<file path="src/rtl/pipe_pkg.sv">
// Shared definitions for the 4-stage 8-bit pipeline: opcodes, special encodings, control states.
package pipe_pkg;

  localparam logic [1:0] OP_ADD = 2'b00;
  localparam logic [1:0] OP_MUL = 2'b01;
  localparam logic [1:0] OP_JMP = 2'b10;
  localparam logic [1:0] OP_SYS = 2'b11;

  localparam logic [7:0] INS_NOP  = 8'hC0;
  localparam logic [7:0] INS_HALT = 8'hFF;

  typedef enum logic [1:0] {
    RUN      = 2'd0,
    MUL_WAIT = 2'd1,
    HALT     = 2'd2
  } state_e;

endpackage

</file>
<file path="src/rtl/ins_decode.sv">
// Combinational instruction field decode, shared by hazard control and the datapath.
module ins_decode
  import pipe_pkg::*;
(
  input  logic [7:0] ins,
  output logic [1:0] opcode,
  output logic [2:0] rd,
  output logic [2:0] rs,
  output logic       reads_regs,
  output logic       is_jmp,
  output logic       is_halt
);

  // Split fields and classify the instruction.
  always_comb begin
    opcode     = ins[7:6];
    rd         = ins[5:3];
    rs         = ins[2:0];
    reads_regs = (opcode == OP_ADD) || (opcode == OP_MUL);
    is_jmp     = (opcode == OP_JMP);
    is_halt    = (ins == INS_HALT);
  end

endmodule

</file>
<file path="src/rtl/pipe_hazard_ctrl.sv">
// Pipeline control: RAW stalls against EX, multi-cycle MUL hold, jump squash and HALT.
module pipe_hazard_ctrl
  import pipe_pkg::*;
#(
  parameter int unsigned MUL_LAT  = 3,
  parameter int unsigned STALL_CW = 8
) (
  input  logic                clk,
  input  logic                reset,
  input  logic [7:0]          ifid_ins,
  input  logic [2:0]          ex_rd,
  input  logic                ex_we,
  input  logic                ex_is_mul,
  output logic                pc_en,
  output logic                pc_load,
  output logic [5:0]          jmp_addr,
  output logic                ifid_en,
  output logic                ifid_clr,
  output logic                idex_en,
  output logic                idex_clr,
  output logic                halted,
  output logic [STALL_CW-1:0] stall_cnt
);

  localparam int unsigned MCNT_W    = 4;
  localparam bit          MUL_MULTI = (MUL_LAT > 1);

  state_e              state_q, state_d;
  logic [MCNT_W-1:0]   mcnt_q, mcnt_d;
  logic [STALL_CW-1:0] stall_cnt_q, stall_cnt_d;
  logic                stall;

  logic [1:0] opcode;
  logic [2:0] rd, rs;
  logic       reads_regs, is_jmp, is_halt;
  logic       raw_haz;
  logic       unused_opcode;

  ins_decode u_dec (
    .ins        (ifid_ins),
    .opcode     (opcode),
    .rd         (rd),
    .rs         (rs),
    .reads_regs (reads_regs),
    .is_jmp     (is_jmp),
    .is_halt    (is_halt)
  );

  // Opcode is consumed through the decoder's classification flags.
  assign unused_opcode = ^opcode;

  // Only EX can collide with ID because the register file writes through.
  assign raw_haz  = ex_we && reads_regs && ((ex_rd == rd) || (ex_rd == rs));
  assign jmp_addr = ifid_ins[5:0];
  assign stall_cnt = stall_cnt_q;

  // Next-state and strobe decode; reset forces every strobe low.
  always_comb begin
    pc_en    = 1'b1;
    ifid_en  = 1'b1;
    idex_en  = 1'b1;
    pc_load  = 1'b0;
    ifid_clr = 1'b0;
    idex_clr = 1'b0;
    halted   = 1'b0;
    stall    = 1'b0;
    state_d  = state_q;
    mcnt_d   = mcnt_q;

    if (reset) begin
      pc_en   = 1'b0;
      ifid_en = 1'b0;
      idex_en = 1'b0;
    end else begin
      case (state_q)
        RUN: begin
          if (ex_is_mul && MUL_MULTI) begin
            pc_en   = 1'b0;
            ifid_en = 1'b0;
            idex_en = 1'b0;
            stall   = 1'b1;
            state_d = MUL_WAIT;
            mcnt_d  = MCNT_W'(MUL_LAT - 1);
          end else if (raw_haz) begin
            pc_en    = 1'b0;
            ifid_en  = 1'b0;
            idex_clr = 1'b1;
            stall    = 1'b1;
          end else if (is_halt) begin
            pc_en    = 1'b0;
            ifid_en  = 1'b0;
            idex_clr = 1'b1;
            state_d  = HALT;
          end else if (is_jmp) begin
            pc_load  = 1'b1;
            ifid_clr = 1'b1;
          end
        end
        MUL_WAIT: begin
          pc_en   = 1'b0;
          ifid_en = 1'b0;
          idex_en = 1'b0;
          stall   = 1'b1;
          mcnt_d  = mcnt_q - MCNT_W'(1);
          if (mcnt_q == MCNT_W'(1)) state_d = RUN;
        end
        HALT: begin
          pc_en    = 1'b0;
          ifid_en  = 1'b0;
          idex_clr = 1'b1;
          halted   = 1'b1;
        end
        default: state_d = RUN;
      endcase
    end

    stall_cnt_d = stall_cnt_q;
    if (stall && (stall_cnt_q != '1)) stall_cnt_d = stall_cnt_q + STALL_CW'(1);
  end

  // Control state, MUL countdown and saturating stall counter.
  always_ff @(posedge clk or posedge reset) begin
    if (reset) begin
      state_q     <= RUN;
      mcnt_q      <= '0;
      stall_cnt_q <= '0;
    end else begin
      state_q     <= state_d;
      mcnt_q      <= mcnt_d;
      stall_cnt_q <= stall_cnt_d;
    end
  end

endmodule

</file>
<file path="config.mk">
export PLATFORM = ihp-sg13g2
export DESIGN_NAME = pipe_hazard_ctrl
export DESIGN_NICKNAME = d
export VERILOG_FILES = /design/src/rtl/pipe_pkg.sv /design/src/rtl/ins_decode.sv /design/src/rtl/pipe_hazard_ctrl.sv
export SDC_FILE = /design/constraint.sdc
export NUM_CORES = 1
export LEC_CHECK = 0
export BUFFER_PORTS_ARGS = -buffer_cell sg13g2_buf_2
export CORE_MARGIN = 20
export CORE_UTILIZATION = 40
export DETAILED_ROUTE_END_ITERATION = 7
export PLACE_DENSITY = 0.79
export SLEW_MARGIN = 10
export SYNTH_ARGS = -nofsm -noshare
export SYNTH_HDL_FRONTEND = slang
export SYNTH_SLANG_ARGS = --single-unit
</file>
<file path="constraint.sdc">
create_clock -name clk -period 0.9 [get_ports clk]
set_input_delay 0.09 -clock clk [delete_from_list [all_inputs] [get_ports clk]]
set_output_delay 0.09 -clock clk [all_outputs]
set_load 0.02 [all_outputs]
</file>
== After elaboration in Yosys (flattened, before gate mapping) ==
Index checks and enable logic that the tools add are counted.

* Add/sub/neg operators: 2
* Eq/ne operators: 13
* Multiplexer cells: 32
* Bitwise logic cells: 2
* Reduce and logical (&&, ||, !) cells: 11

{| class="wikitable"
|+ Operators by type and width
! operator !! number
|-
| $mux W1 || 21
|-
| $add A8 B1 Y8 const B || 1
|-
| $eq A8 B8 Y1 const B || 1
|-
| $mux W2 || 4
|-
| $ne A8 B8 Y1 const B || 1
|-
| $pmux W1 S2 || 4
|-
| $pmux W4 S2 || 1
|-
| $eq A3 B3 Y1 || 2
|-
| $ne A3 B3 Y1 const B || 2
|-
| $pmux W2 S3 || 1
|-
| $reduce_and A5 Y1 || 1
|-
| $eq A2 B1 Y1 const B || 2
|-
| $eq A2 B2 Y1 const B || 2
|-
| $eq A4 B1 Y1 const B || 1
|-
| $logic_not A2 Y1 || 2
|-
| $mux W4 || 1
|-
| $ne A2 B2 Y1 const B || 2
|-
| $sub A4 B1 Y4 const B || 1
|-
| $logic_and A1 B1 Y1 || 3
|-
| $reduce_and A3 Y1 || 1
|-
| $logic_or A1 B1 Y1 || 2
|-
| $not A1 Y1 || 2
|-
| $reduce_bool A2 Y1 || 1
|-
| $reduce_or A2 Y1 || 1
|}

* Register bits after elaboration: 14
* Output and inout port bits: 21
* Logic and storage cells: 63

== Depth between registers and ports, before layout ==
Gate-level depths: netlist of run 1.

* Word-level depth: 9
* Depth in mapped cells: 6

== By module ==
A second synthesis of run 1 with hierarchy kept.

* Cell total of the unflattened synthesis: 117
* Area, all modules: 1692.8 µm²

{| class="wikitable"
|+ By module, submodules not included
! module !! instances !! cells each !! area each (µm²) !! sequential area each (µm²)
|-
| pipe_hazard_ctrl || 1 || 104 || 1593.0 || 685.8
|-
| ins_decode || 1 || 13 || 99.8 || 0.0
|}

== Worst setup path before layout of run 1 ==
No wires, ideal clock.

* Path kind: register to register
* From: reg stall_cnt_q[0], in the netlist stall_cnt[0]
* To: reg stall_cnt_q[2], in the netlist stall_cnt[2]
* Library setup time: 0.125 ns
* Arrival time: 0.916 ns
* Data required time: 0.775 ns
* Slack: -0.142 ns
* Stages on the path, launching flop included: 6
* Period minus slack after synthesis: 1.042 ns
* Cell sequence: dfrbpq_1 and4_1 nand4_1 and2_1 o21ai_1 a22oi_1

* Word-level cells in the longest chain between the ends: 2
* Elaborated cells on any way between the ends: 3

{| class="wikitable"
|+ RTL lines
! element !! line !! text
|-
| start, declared || pipe_hazard_ctrl.sv:30 || <nowiki>logic [STALL_CW-1:0] stall_cnt_q, stall_cnt_d;</nowiki>
|-
| start signal, assigned || pipe_hazard_ctrl.sv:130 || <nowiki>stall_cnt_q <= stall_cnt_d;</nowiki>
|-
| parallel branches: the longest is 2 deep, another holds $add A8 B1 Y8 || -- ||
|}

Parallel ways; which one is timed is not known.
A chain may end at the register's enable or synchronous reset.

== Worst setup path after layout of run 1 ==
* From: reg stall_cnt_q[1], in the netlist stall_cnt[1]
* To: reg stall_cnt_q[2], in the netlist stall_cnt[2]

The elaborated chain is that of the path after synthesis.

==> metrics, run 1 <==
vias in the first global route 1080; Syn Area/Cell 14.9 µm²; Layout Utilization 0.712; Worst Path Required 960 ps; Core Rows 16; die footprint 11000 µm²; # fillers 174; root buf cell buf_2; commonest non-fill, non-tap cell in the layout buf_1; Detail Placement HPWL 3200 µm; syn_nets 128; initial cell density of the core 0.432; worst skew pair latency 180 ps; f_max 973 MHz; core area 3890 µm²; Final #Nets 218; peak supply drop 6.56 mV; Multi-input gate area 920 µm²; cell type of the slowest stage on the worst timing path dfrbpq_2; leakage 97.1 nW; Routed Antenna Nets 0; Via density 5.66; CP peak stage delay 210 ps; routed wire length 4950 µm; synthesized area 1680 µm²; max-fanout violation count 0; tap cells 0; chip height 105 µm; Hold WC Path Type in2reg; Clock Pin Slew Worst Setup and Hold Paths 90 ps; Slew @ Worst Pin 209 ps; total track usage 0.0582; RePlAce Congestion 0.639; first-pass GRT wire length 6920 µm; sequential area share after synthesis 0.408; CTS sink count 14; failing checks negative setup slack; clk buf depth 2; Final period util 1.14; drt wl/cell 24.5 µm; drt first-iter violations 98; CP Max Fanout 4; status complete, but fails checks; area grow syn2layout 64.8%; Remaining Overflow, GRT 0; Post-Route Setup TNS -1130 ps; RSZ-0062 raised after global routing yes; pin count of the biggest net entering global routing 9; Final WS setup -128 ps; CP Capture Type flop; Reg area 697 µm²; Power Total 2.71 mW; YS warnings 1; most frequent cells in the layout buf_1 (48), buf_2 (34), buf_8 (17); worst path arrival time 1090 ps; P per Cell Area 981 nW/µm²; Port Buffers 35; share of cells above drive strength 1 0.376; Worst Setup Start Kind flop; Setup violations, final 17; Placed Area 2150 µm²; routed vias 1143; Final Skew 2.66 ps; Final Instance Area 2770 µm²; Post-Syn Instances 113; initial antenna violation count 0; fin cells 202; ant diodes 0; crit path cell chain and4_1, nand4_1, and2_2, o21ai_1, a22oi_1; H-tree levels 1; die width 105 µm; MaxCap Viol Count 0; DRC viols 0; kind of critical path reg2reg; Post-CTS Hold Fix Bufs 0; Max Slew Vio Count 0; Slew headroom 0.917; CTS tree built; Netlist cell types 28; post-route minimum period 1030 ps; Hold Vio Cnt, Final 0; Cells after DPL 169; Synth Register Bits 14; Inserted Clock Buffers 3; # IOs 36; first drt pass iteration count 4
==> synthesized netlist by cell type <==
library cell | count | area share
a21o_1 | 2 | 0.015
a21oi_1 | 4 | 0.022
a21oi_2 | 1 | 0.0086
a221oi_1 | 1 | 0.0086
a22oi_1 | 4 | 0.026
and2_1 | 9 | 0.049
and3_1 | 1 | 0.0076
and4_1 | 1 | 0.0086
buf_1 | 8 | 0.035
buf_2 | 1 | 0.0054
buf_4 | 1 | 0.0086
buf_8 | 1 | 0.014
dfrbpq_1 | 14 | 0.41
inv_1 | 9 | 0.029
mux2_1 | 4 | 0.043
nand2_1 | 6 | 0.026
nand2b_1 | 1 | 0.0054
nand4_1 | 5 | 0.032
nor2_1 | 9 | 0.039
nor2b_2 | 1 | 0.0076
nor3_1 | 5 | 0.027
nor3_2 | 1 | 0.0097
nor4_1 | 4 | 0.026
o21ai_1 | 8 | 0.043
or2_1 | 1 | 0.0054
or2_2 | 1 | 0.0065
or3_1 | 2 | 0.015
xnor2_1 | 8 | 0.069
==> report_power, final <==
part	internal, mW	switching [mW]
registers	1.21	0.150
clock network	0.0799	0.135
logic	0.552	0.587
total	1.84	0.872
==> flip-flops by register name, indices dropped and copies added, names as in the netlist <==
register   count
state_q        2
stall_cnt      8
mcnt_q         4
==> worst paths after layout <==
check | from | end | slack (ps) | depth (start not counted)
setup / recovery | stall_cnt[1]$_DFFE_PP0P_ | stall_cnt[2]$_DFFE_PP0P_ | -130 | 5
hold / removal | reset | state_q[1]$_DFFE_PP0P_ | 190 | 3
setup reg to reg | stall_cnt[1]$_DFFE_PP0P_ | stall_cnt[2]$_DFFE_PP0P_ | -130 | 5
hold reg to reg | mcnt_q[3]$_DFFE_PP0P_ | mcnt_q[3]$_DFFE_PP0P_ | 340 | 2
max in group asynchronous | reset | stall_cnt[2]$_DFFE_PP0P_ | 430 | 3
min in group asynchronous | reset | state_q[1]$_DFFE_PP0P_ | 250 | 2
==> layer usage <==
layer / vias up / routed length [µm] / global-route usage
Metal5: - / 0 / 0
Metal4: 0 / 252 / 0.00181
Metal3: 51 / 2130 / 0.0880
Metal2: 519 / 2570 / 0.152
Metal1: 573 / - / -
==> logic make-up (layout without fill, tap and decap cells) <==
family,after synthesis,in the layout,synth area share
xor+xnor,8,8,0.0691
compound gates,20,20,0.123
simple gates,47,47,0.265
buf+inv,20,109,0.0918
mux,4,4,0.0432
flops,14,14,0.408
==> worst max-delay path, delay by kind of cell, from the launching register on <==
| kind | cells | cell delay, ps |
|---|---|---|
| AO/OA/AOI/OAI | 2 | 200 |
| flip-flops | 1 | 210 |
| AND/OR/NAND/NOR | 3 | 500 |
==> stage by stage <==
stage	worst slack, ps	hold WS (ps)
2_1_floorplan	-94.3	223
3_3_place_gp	-100	318
3_5_place_dp	-144	317
4_1_cts	-100	180
5_1_grt	-213	191
6_report	-128	187
==> timing repair <==
| item | 4_1_cts | 5_1_grt |
|---|---|---|
| gates resized for setup | 16 | 28 |
| setup buffers | 28 | 9 |
| cloned | 0 | 0 |
| pin swaps | 16 | 18 |
| endpoints found under the hold margin | 0 | 0 |
| endpoints found under the setup margin | 16 | 21 |
==> area by class of cell <==
type                    count  area share
inverters                   9      0.0177
clock buffers               4      0.0125
repair buffers             96       0.386
multi-input cells          79       0.332
flip-flops and latches     14       0.252
Power figures use the tool's default switching activity.
==> run 2: changes to the inputs <==
--- a/config.mk
+++ b/config.mk
@@ -6,10 +6,10 @@
 export NUM_CORES = 1
 export LEC_CHECK = 0
 export BUFFER_PORTS_ARGS = -buffer_cell sg13g2_buf_2
-export CORE_MARGIN = 20
-export CORE_UTILIZATION = 40
+export CORE_AREA = 20 20 83 86
 export DETAILED_ROUTE_END_ITERATION = 7
-export PLACE_DENSITY = 0.79
+export DIE_AREA = 0 0 103 106
+export PLACE_DENSITY = 0.83
 export SLEW_MARGIN = 10
 export SYNTH_ARGS = -nofsm -noshare
 export SYNTH_HDL_FRONTEND = slang
==> run 2 against run 1 <==
  * The run still ends with negative setup slack unresolved
  * Sequential share of layout area is 2.9 points higher
  * Die area fell by 0.61%
  * Clock power decreased by 13%
  * Flip-flop and latch count stayed put
  * Wire length down 10%
  * Largest power group unchanged
==> metrics, run 2 (same netlist as run 1, synthesis figures left out) <==
Slew headroom 0.904 (was 0.917); Final #Nets 195 (was 218); CP Capture Type flop (unchanged); status complete, but fails checks (unchanged); post-route minimum period 1040 ps (was 1030 ps); Metal4 usage 0.00184 (was 0.00181); MaxCap Viol Count 0 (unchanged); Remaining Overflow, GRT 0 (unchanged); H-tree levels 1 (unchanged); max reg flops 8 (unchanged); first-pass GRT wire length 6850 µm (was 6920 µm); drt first-iter violations 137 (was 98); Clock Pin Slew Worst Setup and Hold Paths 80 ps (was 90 ps); worst hold path startpoint reset (unchanged); RSZ-0062 raised after global routing yes (unchanged); CTS tree built (unchanged); clk buf depth 2 (unchanged); P per Cell Area 1090 nW/µm² (was 981 nW/µm²); Final Skew 11.7 ps (was 2.66 ps); die footprint 10900 µm² (was 11000 µm²); Inserted Clock Buffers 3 (unchanged); pin count of the biggest net entering global routing 9 (unchanged); share of cells above drive strength 1 0.421 (was 0.376); Port Buffers 35 (unchanged); DRC viols 0 (unchanged); kind of critical path reg2reg (unchanged); f_max 965 MHz (was 973 MHz); DP Worst Slack -118 ps (was -144 ps); Final WS setup -137 ps (was -128 ps); core area 3770 µm² (was 3890 µm²); initial antenna violation count 0 (unchanged); R2R Path End stall_cnt[6]$_DFFE_PP0P_ (was stall_cnt[2]$_DFFE_PP0P_); initial cell density of the core 0.445 (was 0.432); area grow syn2layout 47.7% (was 64.8%); most frequent cells in the layout buf_2 (38), buf_1 (27), buf_8 (11) (was buf_1 (48), buf_2 (34), buf_8 (17)); commonest non-fill, non-tap cell in the layout buf_2 (was buf_1); Hold WC Path Type in2reg (unchanged); peak supply drop 7.54 mV (was 6.56 mV); # IOs 36 (unchanged); Setup violations, final 15 (was 17); root buf cell buf_2 (unchanged); vias in the first global route 1024 (was 1080); Hold Vio Cnt, Final 0 (unchanged); Final period util 1.15 (was 1.14); Cells after DPL 162 (was 169); worst path arrival time 1100 ps (was 1090 ps); Metal3 global-route usage 0.0823 (was 0.0880); die width 103 µm (was 105 µm); Hold Path Stages 3 (unchanged); leakage 99.8 nW (was 97.1 nW); Routed Antenna Nets 0 (unchanged); failing checks negative setup slack (unchanged); max-fanout violation count 0 (unchanged); Core Rows 16 (unchanged); routed wire length 4430 µm (was 4950 µm); worst skew pair latency 180 ps (about the same); Metal2 GRT Util 0.152 (about the same); Via density 5.62 (was 5.66); Max Slew Vio Count 0 (unchanged); GRT busiest layer Metal2 (unchanged); CTS sink count 14 (unchanged); CP Max Fanout 2 (was 4); reg2reg start stall_cnt[3]$_DFFE_PP0P_ (was stall_cnt[1]$_DFFE_PP0P_); fin cells 178 (was 202); Worst R2R Path Depth 6 (was 5); ant diodes 0 (unchanged); RePlAce Congestion 0.621 (was 0.639); routed vias 1000 (was 1143); register-to-register setup slack -140 ps (was -130 ps); tap cells 0 (unchanged); chip height 106 µm (was 105 µm); Worst Path Required 970 ps (was 960 ps); Slew @ Worst Pin 241 ps (was 209 ps); drt wl/cell 24.9 µm (was 24.5 µm); total track usage 0.0564 (was 0.0582); first drt pass iteration count 4 (unchanged); Layout Utilization 0.658 (was 0.712); Detail Placement HPWL 3270 µm (was 3200 µm); Hold Path End state_q[1]$_DFFE_PP0P_ (unchanged); Worst Setup Start Kind flop (unchanged)
## run 2: changes by cell type in the layout (fill, tap and decap cells not counted), moves of 2 or more
cell | before | now
buf_8 | 17 | 11
buf_1 | 48 | 27
buf_2 | 34 | 38
inv_1 | 9 | 7
## run 2: critical path: stages (launching register included)
cell	delay (ps)
dfrbpq_2	210
and4_1	160
buf_1	90
and2_1	100
and2_1	100
o21ai_1	90
mux2_1	170
## run 2: layout make-up
class	count	area, µm²
Timing Repair Buffer	73	773
Multi-Input combinational cell	79	922
Fill cell	196	1290
Clock buffer	3	27.2
Sequential cell	14	697
Inverter	9	63.5
## run 2: worst max path at each step
stage,start,end,cells after the start
after floorplan,stall_cnt[0]$_DFFE_PP0P_,stall_cnt[2]$_DFFE_PP0P_,5
after CTS,stall_cnt[2]$_DFFE_PP0P_,stall_cnt[6]$_DFFE_PP0P_,6
after detailed placement,ex_rd[2],stall_cnt[6]$_DFFE_PP0P_,6
final,stall_cnt[3]$_DFFE_PP0P_,stall_cnt[6]$_DFFE_PP0P_,6
after global placement,ex_rd[2],stall_cnt[6]$_DFFE_PP0P_,6
after global routing,stall_cnt[3]$_DFFE_PP0P_,stall_cnt[6]$_DFFE_PP0P_,6
## run 2: layer usage
layer | part of all wire | wire length (µm) | up-vias
Metal1 | - | - | 525
Metal2 | 0.53 | 2340 | 435
Metal4 | 0.061 | 272 | 0
Metal3 | 0.41 | 1820 | 40
Metal5 | 0 | 0 | -
## run 2: where the power goes
| part | internal [mW] | switching (mW) |
|---|---|---|
| combinational | 0.565 | 0.578 |
| sequential | 1.21 | 0.149 |
| clock | 0.0673 | 0.121 |
| total | 1.84 | 0.848 |
## run 2: metrics by stage
stage          setup TNS (ps)  cell area (µm²)  total power, mW  hold slack [ps]
2_1_floorplan            -218             1710             1.91              223
3_3_place_gp             -449             2100             2.23              317
3_5_place_dp             -843             2100             2.30              314
4_1_cts                  -612             2350             2.58              189
5_1_grt                 -1890             2480             2.85              207
6_report                 -893             2480             2.69              215
## run 2: what timing repair did
action | in CTS | in global routing
pin swaps | 15 | 17
setup endpoints to repair | 16 | 19
setup buffers | 12 | 5
hold buffers | 0 | 0
gates resized for setup | 23 | 15
==> run 3: changes to the inputs <==
--- a/config.mk
+++ b/config.mk
@@ -9,7 +9,7 @@
 export CORE_AREA = 20 20 83 86
 export DETAILED_ROUTE_END_ITERATION = 7
 export DIE_AREA = 0 0 103 106
-export PLACE_DENSITY = 0.83
+export PLACE_DENSITY = 0.81
 export SLEW_MARGIN = 10
 export SYNTH_ARGS = -nofsm -noshare
 export SYNTH_HDL_FRONTEND = slang
==> constraint.sdc (replaced) <==
create_clock -name clk -period 1.3 [get_ports clk]
set_input_delay 0.13 -clock clk [delete_from_list [all_inputs] [get_ports clk]]
set_output_delay 0.13 -clock clk [all_outputs]
set_load 0.02 [all_outputs]
==> run 3 against run 2 <==
  * Register-to-register slack gained 350 ps
  * The run now ends clean
  * Combinational power is 52% lower
  * Global-route usage decreased by 1.0 points
  * Non-clock buffer count shrank 32
  * Final area shrank 21%
  * Die area did not move
  * Clock skew down 2.3 ps
  * Flip-flop and latch count did not move
==> metrics, run 3 (same netlist as run 1, synthesis figures left out) <==
status complete, no violations (was complete, but fails checks); Slew @ Worst Pin 227 ps (was 241 ps); max reg flops 8 (unchanged); CP Capture Type output port (was flop); pin count of the biggest net entering global routing 9 (unchanged); most frequent cells in the layout buf_2 (38), dfrbpq_1 (14), and2_1 (9), nor2_1 (9), inv_1 (9) (was buf_2 (38), buf_1 (27), buf_8 (11)); initial antenna violation count 0 (unchanged); core area 3770 µm² (unchanged); Multi-input gate area 840 µm² (was 922 µm²); drt first-iter violations 64 (was 137); Worst Setup Start Kind flop (unchanged); Final period util 0.902; share of cells above drive strength 1 0.288 (was 0.421); worst path arrival time 1040 ps (was 1100 ps); Top delay family on crit path simple AND/OR/NAND/NOR gates (unchanged); root buf cell buf_2 (unchanged); Via density 5.81 (was 5.62); DP Worst Slack 202 ps (was -118 ps); post-CTS sizing 0 (was 23); Core Rows 16 (unchanged); Clock Pin Slew Worst Setup and Hold Paths 80 ps (about the same); DRC viols 0 (unchanged); Hold Vio Cnt, Final 0 (unchanged); WL Metal4 74 µm (was 272 µm); post-route minimum period 1170 ps; f_max 852 MHz; initial cell density of the core 0.445 (unchanged); Metal2 wire length 1830 µm (was 2340 µm); setup repair bufs after CTS 0 (was 12); Worst Path Required 1170 ps (was 970 ps); max-fanout violation count 0 (unchanged); Final #Nets 163 (was 195); Routed Antenna Nets 0 (unchanged); CP peak stage delay 260 ps (was 210 ps); cell type of the slowest stage on the worst timing path dfrbpq_1 (was dfrbpq_2); Reg area 686 µm² (was 697 µm²); worst skew pair latency 170 ps (was 180 ps); Remaining Overflow, GRT 0 (unchanged); routed vias 848 (was 1000); total track usage 0.0459 (was 0.0564); Metal3 routed WL 1570 µm (was 1820 µm); # IOs 36 (unchanged); Inserted Clock Buffers 3 (unchanged); H-tree levels 1 (unchanged); peak supply drop 3.81 mV (was 7.54 mV); P per Cell Area 825 nW/µm² (was 1090 nW/µm²); CTS sink count 14 (unchanged); # fillers 228 (was 196); crit path cell chain nor2_1, nand2_1, nor4_1, buf_2 (was and4_1, buf_1, and2_1, and2_1, o21ai_1, mux2_1); first drt pass iteration count 4 (unchanged); Detail Placement HPWL 2990 µm (was 3270 µm); Hold WC Path Type in2reg (unchanged); first-pass GRT wire length 5480 µm (was 6850 µm); Setup violations, final 0 (was 15); area grow syn2layout 16.8% (was 47.7%); clk buf depth 2 (unchanged); die footprint 10900 µm² (unchanged); kind of critical path reg2out (was reg2reg); Final Skew 9.39 ps (was 11.7 ps); routed wire length 3470 µm (was 4430 µm); RSZ-0062 raised after global routing no (was yes); CTS tree built (unchanged); Final WS setup 127 ps (was -137 ps); Post-CTS Hold Fix Bufs 0 (unchanged); Port Buffers 35 (unchanged); RePlAce Congestion 0.620 (was 0.621); die width 103 µm (unchanged); CP Max Fanout 8 (was 2); MaxCap Viol Count 0 (unchanged); chip height 106 µm (unchanged); vias in the first global route 873 (was 1024); ant diodes 0 (unchanged); Post-Route Setup TNS 0 ps (was -893 ps); WP buf/inv 1 (unchanged); tap cells 0 (unchanged); Slew headroom 0.910 (was 0.904); commonest non-fill, non-tap cell in the layout buf_2 (unchanged); drt wl/cell 23.8 µm (was 24.9 µm); Max Slew Vio Count 0 (unchanged); leakage 122 nW (was 99.8 nW)
[run 3: cell count changes in the layout (fill, tap and decap cells not counted), moves of 5 or more]
cell,delta
buf_1,-21
buf_8,-11
dfrbpq_1,+6
dfrbpq_2,-6
nor2_1,+5
nor2_2,-5
[run 3: metal layers]
layer | part of all wire | track usage
Metal3 | 0.45 | 0.0698
Metal4 | 0.021 | 0
Metal5 | 0 | 0
Metal2 | 0.53 | 0.122
[run 3: tightest hold or removal path, delay by kind of cell]
| kind | cells | cell delay, ps |
|---|---|---|
| buffers and inverters | 2 | 200 |
| AO/OA/AOI/OAI | 1 | 90 |
[run 3: worst paths after layout]
path                                     startpoint                       end  slack, ps  cells after the start
max in group asynchronous                     reset  stall_cnt[3]$_DFFE_PP0P_        710                      3
max                          state_q[0]$_DFFE_PP0P_                  ifid_clr        130                      4
min                                           reset    state_q[1]$_DFFE_PP0P_        270                      3
min in group asynchronous                     reset    state_q[1]$_DFFE_PP0P_        280                      2
max reg2reg                  state_q[0]$_DFFE_PP0P_  stall_cnt[6]$_DFFE_PP0P_        210                      5
min reg2reg                stall_cnt[7]$_DFFE_PP0P_  stall_cnt[7]$_DFFE_PP0P_        340                      2
[run 3: cell type report]
cell class	count	area share
Multi-Input combinational cell	79	0.428
Clock buffer	3	0.0139
Inverter	9	0.0250
Timing Repair Buffer	41	0.184
Sequential cell	14	0.349
[run 3: where the power goes]
part | switching [mW] | total [mW] | internal (mW)
sequential | 0.120 | 0.945 | 0.825
combinational | 0.295 | 0.544 | 0.249
clock | 0.0830 | 0.130 | 0.0466
total | 0.497 | 1.62 | 1.12
[run 3: per-stage QoR]
| step | instances | total power [mW] | util | cell area (µm²) | hold slack [ps] |
|---|---|---|---|---|---|
| 6_report | 146 | 1.62 | 0.520 | 1960 | 273 |
| 5_1_grt | 146 | 1.71 | 0.520 | 1960 | 278 |
| 4_1_cts | 146 | 1.63 | 0.520 | 1960 | 270 |
| 3_5_place_dp | 143 | 1.51 | 0.513 | 1940 | 320 |
| 3_3_place_gp | 143 | 1.47 | 0.513 | 1940 | 309 |
| 2_1_floorplan | 113 | 1.30 | - | 1680 | 299 |
